**config.mk**
```make
export PLATFORM = ihp-sg13g2
export DESIGN_NAME = spi_sample_averager
export DESIGN_NICKNAME = d
export VERILOG_FILES = /design/src/rtl/spi_sample_averager.sv
export SDC_FILE = /design/constraint.sdc
export NUM_CORES = 1
export LEC_CHECK = 0
export BUFFER_PORTS_ARGS = -buffer_cell sg13g2_buf_4
export CAP_MARGIN = 25
export CELL_PAD_IN_SITES_DETAIL_PLACEMENT = 1
export CELL_PAD_IN_SITES_GLOBAL_PLACEMENT = 1
export CORE_MARGIN = 35
export CORE_UTILIZATION = 35
export CTS_CLUSTER_SIZE = 4
export DETAILED_ROUTE_END_ITERATION = 6
export PLACE_DENSITY = 0.72
export SLEW_MARGIN = 0
export SYNTH_ARGS = -nofsm -noshare
export SYNTH_HDL_FRONTEND = slang
export SYNTH_SLANG_ARGS = --single-unit
export TNS_END_PERCENT = 50
```
**constraint.sdc**
```tcl
create_clock -name clk -period 2.49 [get_ports clk]
set_input_delay 0 -clock clk [delete_from_list [all_inputs] [get_ports clk]]
set_output_delay 0 -clock clk [all_outputs]
set_load 0.05 [all_outputs]
```
**src/rtl/spi_sample_averager.sv**
```systemverilog
// rtl/spi_sample_averager.sv - fixed-rate SPI sample reader producing a 2^AVG_LOG2 mean
//
// Purpose:
//   Issues a read request to the 16-bit SPI read master every SAMPLE_PERIOD
//   clocks. It accumulates 2^AVG_LOG2 unsigned samples and offers the
//   truncated mean on a valid/ready port. The SPI master runs on its own
//   divided SCLK, so d_ready is synchronized into clk before use.
//
// Ports:
//   clk          system clock
//   rst_l        asynchronous active-low reset
//   enable       run periodic sampling while high
//   rd           read request to the SPI master
//   d_ready      SPI master data-ready (asynchronous to clk)
//   d            SPI master data, stable while d_ready is high
//   avg_valid    average available
//   avg_ready    downstream accepts the average
//   avg_data     averaged sample
//   timeout_err  sticky flag: a request was aborted for lack of d_ready
//   clear_err    synchronous clear of timeout_err (a simultaneous set wins)

module spi_sample_averager #(
  parameter int DATA_W         = 16,
  parameter int AVG_LOG2       = 3,
  parameter int SAMPLE_PERIOD  = 50000,
  parameter int TIMEOUT_CYCLES = 100000
) (
  input  logic              clk,
  input  logic              rst_l,
  input  logic              enable,
  output logic              rd,
  input  logic              d_ready,
  input  logic [DATA_W-1:0] d,
  output logic              avg_valid,
  input  logic              avg_ready,
  output logic [DATA_W-1:0] avg_data,
  output logic              timeout_err,
  input  logic              clear_err
);

  localparam int ACC_W  = DATA_W + AVG_LOG2;
  localparam int CNT_W  = AVG_LOG2 + 1;
  localparam int TICK_W = (SAMPLE_PERIOD > 1) ? $clog2(SAMPLE_PERIOD) : 1;
  localparam int TMO_W  = (TIMEOUT_CYCLES > 1) ? $clog2(TIMEOUT_CYCLES) : 1;

  localparam logic [CNT_W-1:0]  CNT_FULL  = CNT_W'(1 << AVG_LOG2);
  localparam logic [TICK_W-1:0] TICK_LAST = TICK_W'(SAMPLE_PERIOD - 1);
  localparam logic [TMO_W-1:0]  TMO_LAST  = TMO_W'(TIMEOUT_CYCLES - 1);

  typedef enum logic [2:0] {
    IDLE,
    WAIT_TICK,
    REQ,
    CAPTURE,
    ACK,
    OUT
  } state_t;

  state_t state;
  state_t state_next;

  // d_ready synchronizer
  logic dr_meta;
  logic dr_s;

  logic [TICK_W-1:0] tick;
  logic [TMO_W-1:0]  tmo;
  logic [ACC_W-1:0]  acc;
  logic [CNT_W-1:0]  cnt;

  // Datapath strobes decoded by the next-state logic
  logic tick_clr;
  logic tick_inc;
  logic tmo_clr;
  logic tmo_inc;
  logic acc_clr;
  logic acc_add;
  logic avg_load;
  logic avg_drop;
  logic err_set;
  logic rd_next;

  always_ff @(posedge clk or negedge rst_l) begin
    if (!rst_l) begin
      dr_meta <= 1'b0;
      dr_s    <= 1'b0;
    end else begin
      dr_meta <= d_ready;
      dr_s    <= dr_meta;
    end
  end

  always_ff @(posedge clk or negedge rst_l) begin
    if (!rst_l) begin
      state <= IDLE;
    end else begin
      state <= state_next;
    end
  end

  always_comb begin
    state_next = state;
    tick_clr   = 1'b0;
    tick_inc   = 1'b0;
    tmo_clr    = 1'b0;
    tmo_inc    = 1'b0;
    acc_clr    = 1'b0;
    acc_add    = 1'b0;
    avg_load   = 1'b0;
    avg_drop   = 1'b0;
    err_set    = 1'b0;

    case (state)
      IDLE: begin
        if (enable) begin
          tick_clr   = 1'b1;
          state_next = WAIT_TICK;
        end
      end

      WAIT_TICK: begin
        if (!enable) begin
          acc_clr    = 1'b1;
          state_next = IDLE;
        end else if (tick == TICK_LAST) begin
          // A still-high dr_s is stale, left over from an aborted request.
          // Hold at expiry until it clears so it is never taken as new data.
          if (!dr_s) begin
            tmo_clr    = 1'b1;
            state_next = REQ;
          end
        end else begin
          tick_inc = 1'b1;
        end
      end

      REQ: begin
        if (dr_s) begin
          state_next = CAPTURE;
        end else if (tmo == TMO_LAST) begin
          err_set    = 1'b1;
          acc_clr    = 1'b1;
          tick_clr   = 1'b1;
          state_next = WAIT_TICK;
        end else begin
          tmo_inc = 1'b1;
        end
      end

      CAPTURE: begin
        // d has been stable for at least the two synchronizer cycles
        acc_add    = 1'b1;
        state_next = ACK;
      end

      ACK: begin
        if (!dr_s) begin
          if (!enable) begin
            // A stop request during a transaction drops the partial mean
            acc_clr    = 1'b1;
            state_next = IDLE;
          end else if (cnt == CNT_FULL) begin
            avg_load   = 1'b1;
            acc_clr    = 1'b1;
            state_next = OUT;
          end else begin
            tick_clr   = 1'b1;
            state_next = WAIT_TICK;
          end
        end
      end

      OUT: begin
        // Sampling stalls here until the pending average is taken
        if (avg_ready) begin
          avg_drop   = 1'b1;
          tick_clr   = 1'b1;
          state_next = enable ? WAIT_TICK : IDLE;
        end
      end

      default: begin
        state_next = IDLE;
      end
    endcase
  end

  // rd is registered from the next state, so it is glitch-free and is
  // cleared at once by the asynchronous reset.
  assign rd_next = (state_next == REQ) || (state_next == CAPTURE);

  always_ff @(posedge clk or negedge rst_l) begin
    if (!rst_l) begin
      rd          <= 1'b0;
      tick        <= '0;
      tmo         <= '0;
      acc         <= '0;
      cnt         <= '0;
      avg_valid   <= 1'b0;
      avg_data    <= '0;
      timeout_err <= 1'b0;
    end else begin
      rd <= rd_next;

      if (tick_clr) begin
        tick <= '0;
      end else if (tick_inc) begin
        tick <= tick + 1'b1;
      end

      if (tmo_clr) begin
        tmo <= '0;
      end else if (tmo_inc) begin
        tmo <= tmo + 1'b1;
      end

      if (acc_clr) begin
        acc <= '0;
        cnt <= '0;
      end else if (acc_add) begin
        acc <= acc + ACC_W'(d);
        cnt <= cnt + 1'b1;
      end

      if (avg_load) begin
        avg_data  <= DATA_W'(acc >> AVG_LOG2);
        avg_valid <= 1'b1;
      end else if (avg_drop) begin
        avg_valid <= 1'b0;
      end

      if (err_set) begin
        timeout_err <= 1'b1;
      end else if (clear_err) begin
        timeout_err <= 1'b0;
      end
    end
  end

endmodule

```
# Word level (Yosys, flattened, before mapping)
# Cells that the tools add are included.
# totals
out_inout_bits,19
elab_cells,85
inputBits,22
register_bits,80
# classes
n_reduce_logical,7
muxes,53
addsub,4
eq_ne,10
# op_table
op,n
$mux W19,2
$mux W17,2
$mux W1,32
$mux W16,2
$mux W3,10
$add A19 B16 Y19,1
$pmux W3 S6,1
$add A17 B1 Y17 const B,1
$eq A17 B17 Y1 const B,1
$add A16 B1 Y16 const B,1
$eq A16 B16 Y1 const B,1
$eq A3 B2 Y1 const B,4
$reduce_bool A2 Y1,5
$mux W4,2
$eq A3 B3 Y1 const B,2
$add A4 B1 Y4 const B,1
$eq A4 B4 Y1 const B,1
$pmux W1 S4,1
$eq A3 B1 Y1 const B,1
$logic_not A3 Y1,1
$pmux W1 S3,1
$logic_or A1 B1 Y1,1

# Logic depth before layout (Yosys ltp)
# Gate-level depths: netlist (run 1).
# depth
ltp_word,7
ltp_mapped,12
mapped_depth_nobuf,9

# Worst setup path after synthesis (run 1)
# No wires, ideal clock.
# synth_path
path_kind,reg-to-reg
from,reg acc[4]
to,reg acc[18]
arrival_ps,1595
path_stages_with_launch,11
path_buffers,1
setup_time_ps,122
synth_period_minus_slack_ps,1717
slack_ps,773
required_ps,2368
path_cell_list,dfrbpq_1 buf_8 or2_2 a221oi_1 nor4_2 a221oi_1 o21ai_1 nand2_1 a221oi_1 and4_1 mux2_1
# synth_between
elab_chain_len,3
# synth_lines
element,line_no,rtl
start: declaration,68,logic [ACC_W-1:0] acc;
start signal: assignment,221,acc <= acc + ACC_W'(d);
$add A19 B16 Y19,221,
$mux W19,220,end else if (acc_add) begin
$mux W19,217,if (acc_clr) begin
# No other way between the ends. The select of a mux whose other input is x is not followed.
# A chain may end at the register's enable or synchronous reset.

# Worst setup path in the final report (run 1)
# layout_path
from,reg acc[6]
to,reg acc[18]
# Same word-level chain as after synthesis.

==> results.toml, run 1 <==
[worst_setup_path]
critPathMaxStageDelay_ns = 0.26
crit_chain = "buf_1 > and2_1 > nor3_1 > nor4_2 > a221oi_1 > o21ai_1 > nand2_1 > a221oi_1 > and4_1 > mux2_1"
slowest_stage = "a221oi_1"
r2r_end = "acc[18]"
cp_top_family = "simple AND/OR/NAND/NOR gates"
r2r_setup_slack_ns = 0.52
crit_fanout = 5
crit_path_frequent_cell = "a221oi_1"
crit_buf_inv = 1
arrival_ns = 2.14
path_depth = 10
critPathKind = "flip-flop to flip-flop"
crit_path_start_kind = "flip-flop"
cp_data_required_time_ns = 2.67
r2r_start = "acc[6]"
ff2ff_path_depth = 10
endpoint_kind = "flip-flop"

[grt]
grt_first_pass_wirelength_um = 26400
grt_pass1_vias = 4046
track_usage_pct = 4.59
grt_overflow = 0
grt_antenna_before_repair = 0
grt_max_degree = 17

[sta]
final.setup.worst_slack_ns = 0.524
relSlewSlack_pct = 82.3
slew_violations = 0
whs_ns = 0.0484
fin_skew_ns = 0.00630
tns_ns = 0
tightest_slew_ns = 0.445
finalSetupViolations = 0
fmax_ghz = 0.509
period_needed_ns = 1.97
post-route-period-util_pct = 79.0
rsz0062_at_grt = "false"
finalHoldViolations = 0
fanout_violations = 1

[power]
p_total_uw = 3460
p_leak_uw = 0.814
vdd.ir_drop.worst_mv = 9.47
powerDensity_mw_per_mm2 = 356

[yosys]
syn-num-nets = 546
syn-cell-area_mm2 = 0.00821
yosys.cell_types.count = 32
syn_inst = 524
syn_avg_cell_area_um2 = 15.7
synth_warnings = 1
yosysSeqAreaShare_pct = 47.1
yosys_register_bits = 79

[route]
drt-total-wl_um = 16700
drc_errors = 0
firstDrtPassIters = 4
wire_per_inst_um = 28.0
ant_nets = 0
first_iter_violations = 142
dr_total_vias = 3758
via_per_inst = 6.28

[floorplan]
nWellTaps = 0
io_pins = 41
start_util_pct = 36.4
die_w_um = 223
dieHeight_um = 223
dieArea_mm2 = 0.0498
core_mm2 = 0.0226
row_count = 39

[final_layout]
final_cell_mix = "dfrbpq_1, nor2_1, nand2_1"
fin_util_pct = 43.0
final_common_cell = "dfrbpq_1"
nNetsFinal = 621
area_growth_pct = 18.2
antennaDiodeCount = 0
fill_cells = 1532
regArea_mm2 = 0.00387
multi_input_area_mm2 = 0.00392
drive_above_1_share_pct = 10.2

[worst_hold_path]
hold_depth = 4
worstHoldStart = "d[2]"
hold_path.class = "input pin to flip-flop"
hold_path_end = "acc[2]"

[clock_network]
cts_tree = "done"
htree_levels = 4
clk_latency_ns = 0.30
cts-root-buf = "buf_8"
cts_buffers = 17
cts_sinks = 79
cts-resized-gates = 0
cts.clk_slew.worst_paths_ns = 0.03
post-cts-setup-buffers = 0
cts_buffer_depth = 2

[status]
violations = "max-fanout violations"
status = "finished, violations left"

[place]
post-place-ws_ns = 0.546
hpwl_um = 13000
io_buffers = 40
globalplace.congestion = 0.499

[job]
drv_cap = 0
[cell type report]
class                           instances  share of cell area [%]
Clock buffer                           17                    7.72
Sequential cell                        79                    39.9
Inverter                               23                    1.29
Timing Repair Buffer                   86                    10.7
Clock inverter                          1                  0.0561
Multi-Input combinational cell        392                    40.4
[synth_stat cells]
library cell / instances / share of area (%)
a21o_1: 10 / 1.5
or3_1: 6 / 0.93
nand2_1: 52 / 4.6
nand2b_1: 8 / 0.88
and4_1: 2 / 0.35
nand3_1: 17 / 1.9
nor3_1: 18 / 2.0
nor4_2: 1 / 0.27
xnor2_1: 27 / 4.8
buf_2: 4 / 0.44
a221oi_1: 5 / 0.88
xor2_1: 23 / 4.1
a21oi_1: 17 / 1.9
buf_8: 4 / 1.1
buf_1: 21 / 1.9
buf_4: 1 / 0.18
nand4_1: 15 / 2.0
inv_1: 23 / 1.5
and2_1: 12 / 1.3
or2_2: 1 / 0.13
nand3b_1: 3 / 0.46
o21ai_1: 46 / 5.1
or2_1: 10 / 1.1
nor2_1: 75 / 6.6
nor4_1: 9 / 1.2
dfrbpq_1: 79 / 47
nor2b_1: 7 / 0.77
or4_1: 1 / 0.18
mux2_2: 1 / 0.24
a22oi_1: 8 / 1.1
mux2_1: 11 / 2.4
and3_1: 7 / 1.1
[kinds of logic (layout without fill, tap and decap cells)]
| group | Yosys count | count (layout) | share of synthesized area, % |
|---|---|---|---|
| and+or+nand+nor | 244 | 244 | 25.8 |
| AOI/OAI and AO/OA | 86 | 86 | 10.4 |
| DFF | 79 | 79 | 47.1 |
| buffers and inverters | 53 | 127 | 5.15 |
| xor gates and xnor gates | 50 | 50 | 8.84 |
| muxes | 12 | 12 | 2.67 |
[per-layer routing]
metal	track usage (%)	wire, um	vias to the layer above
Metal1	-	-	1988
Metal4	0	87	0
Metal3	7.50	7300	26
Metal5	0	0	-
Metal2	11.2	9330	1744
[what timing repair did]
| item | CTS | global route |
|---|---|---|
| setup endpoints to repair | 0 | 0 |
| hold buffers | 13 | 0 |
| endpoints found under the hold margin | 15 | 0 |
[metrics by stage]
stage / instance area [um2] / cells
detailed placement: 8740 / 567
global placement: 8740 / 567
finish: 9700 / 598
global route: 9700 / 598
CTS: 9700 / 598
floorplan: 8210 / 524
[worst register-to-register path, stage by stage, from the launching register on]
cell and delay (ns):
dfrbpq_1 0.21, buf_1 0.13, and2_1 0.12, nor3_1 0.06, nor4_2 0.20, a221oi_1 0.20
o21ai_1 0.16, nand2_1 0.11, a221oi_1 0.26, and4_1 0.22, mux2_1 0.16
[power by group]
| group | internal (uW) | total, uW | switching [uW] |
|---|---|---|---|
| combinational | 112 | 276 | 164 |
| clock | 961 | 1370 | 408 |
| sequential | 1780 | 1810 | 32.2 |
| total | 2850 | 3460 | 604 |
[worst max path at each step]
stage	end	slack (ns)	from
6_report	acc[18]	0.52	acc[6]
4_1_cts	acc[18]	0.54	acc[6]
2_1_floorplan	acc[18]	0.77	acc[4]
3_5_place_dp	acc[18]	0.55	acc[6]
3_3_place_gp	acc[18]	0.62	acc[6]
5_1_grt	acc[18]	0.35	acc[6]
[sequential cells by signal (all words and copies together) (netlist names)]
| name | cells |
|---|---|
| avg_data | 16 |
| timeout_err | 1 |
| avg_valid | 1 |
| tick | 16 |
| tmo | 17 |
| cnt | 4 |
| rd | 1 |
| state | 2 |
| dr_meta | 1 |
| dr_s | 1 |
| acc | 19 |
Power figures use the tool's default switching activity.
==> inputs of run 2 (changes only) <==
ABC_AREA = 1   (was not set)
PLACE_DENSITY = 0.73   (was 0.72)
clock period = 1.95 ns   (was 2.49 ns; I/O delays follow)
==> run 2 against run 1 <==
Flip-flop and latch count unchanged. Non-clock buffer count shrank 3. Critical endpoint is now acc[14]. Die area decreased by 5.3%. Register-to-register slack lost 0.35 ns. Critical path depth is 9 higher. Critical path type unchanged. The run still ends with max-fanout violations unresolved. Clock skew is essentially flat.
==> results.toml, run 2 <==
[floorplan]
dieHeight_um = 217
io_pins = 41
die_w_um = 217
start_util_pct = 35.9
core_mm2 = 0.0211
nWellTaps = 0
dieArea_mm2 = 0.0472
row_count = 38

[route]
via_per_inst = 5.80
wire_per_inst_um = 25.2
drt-total-wl_um = 15200
ant_nets = 0
dr_total_vias = 3499
firstDrtPassIters = 4
drc_errors = 0
first_iter_violations = 114

[grt]
grt_antenna_before_repair = 0
track_usage_pct = 4.40
grt_first_pass_wirelength_um = 24600
grt_overflow = 0
grt_max_degree = 17
grt_pass1_vias = 3801

[final_layout]
antennaDiodeCount = 0
instances_no_fill = 603
final_common_cell = "nand2_1"
area_growth_pct = 21.6
fill_cells = 1469
largest-register = "acc"
stdcell_area_mm2 = 0.00922
drive_above_1_share_pct = 18.4
nNetsFinal = 626
largestRegisters = "acc x19, tmo x17"
final_cell_mix = "nand2_1, dfrbpq_1, inv_1"
largest_reg_flops = 19

[place]
hpwl_um = 12100
dp.cells = 570
place_area_mm2 = 0.00829
io_buffers = 40
globalplace.congestion = 0.497

[yosys]
syn-cell-area_mm2 = 0.00758
synth_area_leader_cell = "dfrbpq_1"
synthTopCellsByArea = "dfrbpq_1, nand2_1, o21ai_1"
yosys_register_bits = 79
syn_avg_cell_area_um2 = 14.8
ys_top_cells_by_count = "dfrbpq_1, nand2_1, inv_1"
synth.top_cell.area_share_pct = 51.0
synth_warnings = 1
syn_inst = 512
yosys.cell_types.count = 33
syn-num-nets = 534
synth_flop_cell = "dfrbpq_1"
yosysSeqAreaShare_pct = 51.0

[worst_setup_path]
endpoint_kind = "flip-flop"
crit_fanout = 3
crit_path_frequent_cell = "nand2_2"
crit_path_start_kind = "flip-flop"
critPathKind = "flip-flop to flip-flop"
arrival_ns = 1.95
cp_data_required_time_ns = 2.13
critPathMaxStageDelay_ns = 0.19
crit_chain = "nand2_2 > o21ai_1 > nand2_2 > nand2_2 > nand2_2 > nand2_2 > nand2_2 > nand2_2 > nand3_1 > nand3_1 > nand3_1 > nand3_1 > nand3_1 > nand2_2 > nand3_1 > nand2_1 > nand2_1 > nand3_1 > nand2_1"
slowest_stage = "dfrbpq_2"
cp_top_family = "simple AND/OR/NAND/NOR gates"
crit_buf_inv = 0

[sta]
fin_skew_ns = 0.00617
post-route-period-util_pct = 91.1
finalSetupViolations = 0
period_needed_ns = 1.78
slew_violations = 0
tns_ns = 0
finalHoldViolations = 0
fmax_ghz = 0.563
tightest_slew_ns = 0.278
fanout_violations = 1
relSlewSlack_pct = 88.9
rsz0062_at_grt = "true"

[power]
vdd.ir_drop.worst_mv = 5.55
p_total_uw = 4170
p_leak_uw = 0.743
powerDensity_mw_per_mm2 = 452

[clock_network]
cts-root-buf = "buf_8"
cts_buffer_depth = 2
htree_levels = 4
cts_tree = "done"
cts_buffers = 17
cts.clk_slew.worst_paths_ns = 0.03
cts_sinks = 79
clk_latency_ns = 0.30

[job]
drv_cap = 0

[status]
violations = "max-fanout violations"
status = "finished, violations left"

[worst_hold_path]
hold_path.class = "input pin to flip-flop"
==> run 2: cell types whose count changed after synthesis, sizes merged, moves of 8 or more <==
| cell | before | now |
|---|---|---|
| nor2 | 75 | 58 |
| a21o | 10 | 0 |
| buf | 30 | 10 |
| inv | 23 | 70 |
| mux2 | 12 | 1 |
| and2 | 12 | 4 |
| nand2 | 52 | 103 |
| xor2 | 23 | 11 |
| xnor2 | 27 | 5 |
| nand4 | 15 | 7 |
| nor3 | 18 | 41 |
| or2 | 11 | 0 |
==> run 2: where the power goes <==
group          internal (uW)  switching [uW]
sequential              2230            24.2
clock                   1230             521
combinational           72.9            99.8
==> run 2: metal layers <==
layer,wire length (um),track usage [%],up-vias
Metal1,-,-,1906
Metal2,8760,10.9,1581
Metal3,6390,7.09,12
Metal4,31,0,0
Metal5,0,0,-
==> run 2: repair_timing <==
action | CTS | global route
setup buffers | 0 | 8
endpoints found under the setup margin | 0 | 7
hold buffers | 7 | 0
gates resized for setup | 0 | 2
endpoints found under the hold margin | 8 | 0
==> run 2: worst paths after layout <==
check	start	to	slack (ns)	cells past startpoint
setup / recovery	acc[0]	acc[14]	0.17	19
hold / removal	d[3]	acc[3]	0.04	4
setup reg to reg	acc[0]	acc[14]	0.17	19
hold reg to reg	dr_meta	dr_s	0.20	0
max in group asynchronous	rst_l	cnt[1]	1.00	5
min in group asynchronous	rst_l	tick[6]	0.27	2
==> run 2: metrics by stage <==
step	hold WS [ns]	worst slack (ns)	utilization [%]
finish	0.0437	0.174	43.7
detailed placement	0.0955	0.151	39.3
floorplan	0.0322	0.227	-
CTS	0.0291	0.147	43.4
global placement	0.0931	0.220	39.3
global route	0.0467	-0.0200	43.7
==> run 2: worst register-to-register path, stage delays in order (launching register included) <==
cell	delay, ns
dfrbpq_2	0.19
nand2_2	0.06
o21ai_1	0.16
nand2_2	0.07
nand2_2	0.04
nand2_2	0.05
nand2_2	0.05
nand2_2	0.06
nand2_2	0.05
nand3_1	0.13
nand3_1	0.09
nand3_1	0.11
nand3_1	0.08
nand3_1	0.13
nand2_2	0.06
nand3_1	0.12
nand2_1	0.06
nand2_1	0.05
nand3_1	0.04
nand2_1	0.05
==> run 2: cells by family (layout without fill, tap and decap cells) <==
logic type	Yosys count	in the layout	share of synthesized area, %
buffers and inverters	80	171	6.44
DFF	79	79	51.0
AOI/OAI and AO/OA	68	68	8.23
xor gates and xnor gates	16	16	3.06
and+or+nand+nor	268	268	31.0
muxes	1	1	0.239
==> run 2: area by class of cell <==
cell class	instances	area (um2)	share of cell area (%)
clock buffer	17	749	8.12
inverter	70	406	4.41
timing repair buffer	83	963	10.4
clock inverter	1	5.44	0.0590
sequential	79	3870	42.0
multi-input combinational	353	3230	35.0
==> inputs of run 3 (changes only) <==
HOLD_SLACK_MARGIN = 0.15   (was not set)
==> run 3 against run 2 <==
The run still ends with max-fanout violations unresolved. First-iteration DRC count grew 7.9%. Register-to-register slack lost 0.04 ns. Utilization grew 1.5 points. Clock power is essentially flat. Critical endpoint is now acc[5].
==> results.toml, run 3 (same netlist as run 2, synthesis figures left out) <==
[worst_setup_path]
r2r_setup_slack_ns = 0.14
r2r_start = "acc[0]"
ff2ff_path_depth = 13
endpoint_kind = "flip-flop"
critPathLaunch = "acc[0]"
cp_data_required_time_ns = 2.10
r2r_end = "acc[5]"
crit_path_start_kind = "flip-flop"
critPathKind = "flip-flop to flip-flop"
arrival_ns = 1.96
crit_fanout = 3
crit_end = "acc[5]"

[floorplan]
dieHeight_um = 217
start_util_pct = 35.9
row_count = 38
core_mm2 = 0.0211
die_w_um = 217
dieArea_mm2 = 0.0472
io_pins = 41
nWellTaps = 0

[route]
firstDrtPassIters = 4
wl_metal4_um = 25
drt-total-wl_um = 15600
via_per_inst = 5.78
wire_per_inst_um = 24.9
drc_errors = 0
metal3_length_um = 6510
dr_total_vias = 3609
ant_nets = 0
metal2Wirelength_um = 9030
first_iter_violations = 123

[power]
p_total_uw = 4200
powerDensity_mw_per_mm2 = 440
p_int_uw = 3550
vdd.ir_drop.worst_mv = 5.58
p_seq_share_pct = 53.6
clockPowerShare_pct = 41.7
comb_power_share_pct = 4.7
swShare_pct = 15.5
p_sw_uw = 651
p_leak_uw = 0.728

[grt]
grt_first_pass_wirelength_um = 25400
grt_max_degree = 17
grt_pass1_vias = 3916
grt_overflow = 0
track_usage_pct = 4.51
grt_antenna_before_repair = 0

[clock_network]
cts_tree = "done"
cts_buffers = 17
clk_latency_ns = 0.30
cts_buffer_depth = 2
cts.clk_slew.worst_paths_ns = 0.03
htree_levels = 4
cts-root-buf = "buf_8"
cts_sinks = 79

[place]
post-place-ws_ns = 0.151
hpwl_um = 12100
io_buffers = 40
globalplace.congestion = 0.497
place_area_mm2 = 0.00829

[final_layout]
largest-register = "acc"
largestRegisters = "acc x19, tmo x17"
area_growth_pct = 25.9
drive_above_1_share_pct = 17.8
fill_cells = 1458
final_common_cell = "nand2_1"
stdcell_area_mm2 = 0.00955
final_cell_mix = "nand2_1, dfrbpq_1, inv_1"
fin_util_pct = 45.3
largest_reg_flops = 19
antennaDiodeCount = 0
nNetsFinal = 647

[sta]
fmax_ghz = 0.552
relSlewSlack_pct = 88.9
fin_skew_ns = 0.00617
finalSetupViolations = 0
finalHoldViolations = 0
fanout_violations = 1
period_needed_ns = 1.81
tightest_slew_ns = 0.278
post-route-period-util_pct = 92.9
final.setup.worst_slack_ns = 0.138
slew_violations = 0
rsz0062_at_grt = "true"

[job]
drv_cap = 0

[worst_hold_path]
hold_path.class = "input pin to flip-flop"

[status]
violations = "max-fanout violations"
status = "finished, violations left"
-- run 3: cell count changes in the layout (fill, tap and decap cells not counted) --
cell           before  now
dlygate4sd3_1       7   26
buf_1              32   34
-- run 3: timing repair --
item	in CTS	in global routing
endpoints found under the hold margin	50	0
hold buffers	27	0
gates resized for setup	0	2
setup endpoints to repair	0	9
setup buffers	0	11
-- run 3: worst min path at each step --
stage,slack [ns],start,cells after the start,endpoint
6_report,0.13,d[10],6,acc[10]
5_1_grt,0.16,d_ready,2,dr_meta
4_1_cts,0.15,d_ready,2,dr_meta
3_5_place_dp,0.1,d_ready,1,dr_meta
3_3_place_gp,0.09,d_ready,1,dr_meta
2_1_floorplan,0.03,d_ready,0,dr_meta
-- run 3: metal layers --
metal	global-route usage [%]	vias up	part of all wire [%]
Metal1	-	1949	-
Metal2	11.2	1652	58
Metal3	7.22	8	42
Metal4	0	0	0.16
Metal5	0	-	0
-- run 3: area by class of cell --
class	instances	area [um2]	area share, %
Timing Repair Buffer	104	1290	13.5
Sequential cell	79	3870	40.6
Clock buffer	17	749	7.85
Inverter	70	406	4.26
Multi-Input combinational cell	353	3230	33.8
Clock inverter	1	5.44	0.0570
-- run 3: stage by stage --
stage          hold WS, ns  std cells  setup TNS [ns]
3_3_place_gp        0.0931        570               0
5_1_grt              0.165        624         -0.0634
2_1_floorplan       0.0322        512               0
3_5_place_dp        0.0955        570               0
6_report             0.131        624               0
4_1_cts              0.155        615               0
-- run 3: power groups by stage --
stage               Combinational [uW]  Sequential, uW  Clock (uW)
finish                             196            2250        1750
global route                       220            2250        1850
CTS                                200            2250        1780
detailed placement                 165            2270           0
global placement                   159            2270           0
floorplan                         82.9            2260           0
-- run 3: critical path: stages, from the launching register on --
cell and delay (ns):
dfrbpq_2 0.19, nand2_2 0.06, o21ai_1 0.16, nand2_2 0.07, nand2_2 0.04, nand2_2 0.05, nand2_2 0.04, nand2_2 0.06
buf_1 0.08, nand3_1 0.03, dlygate4sd3_1 0.37, nand3b_1 0.07, dlygate4sd3_1 0.39, o21ai_1 0.05
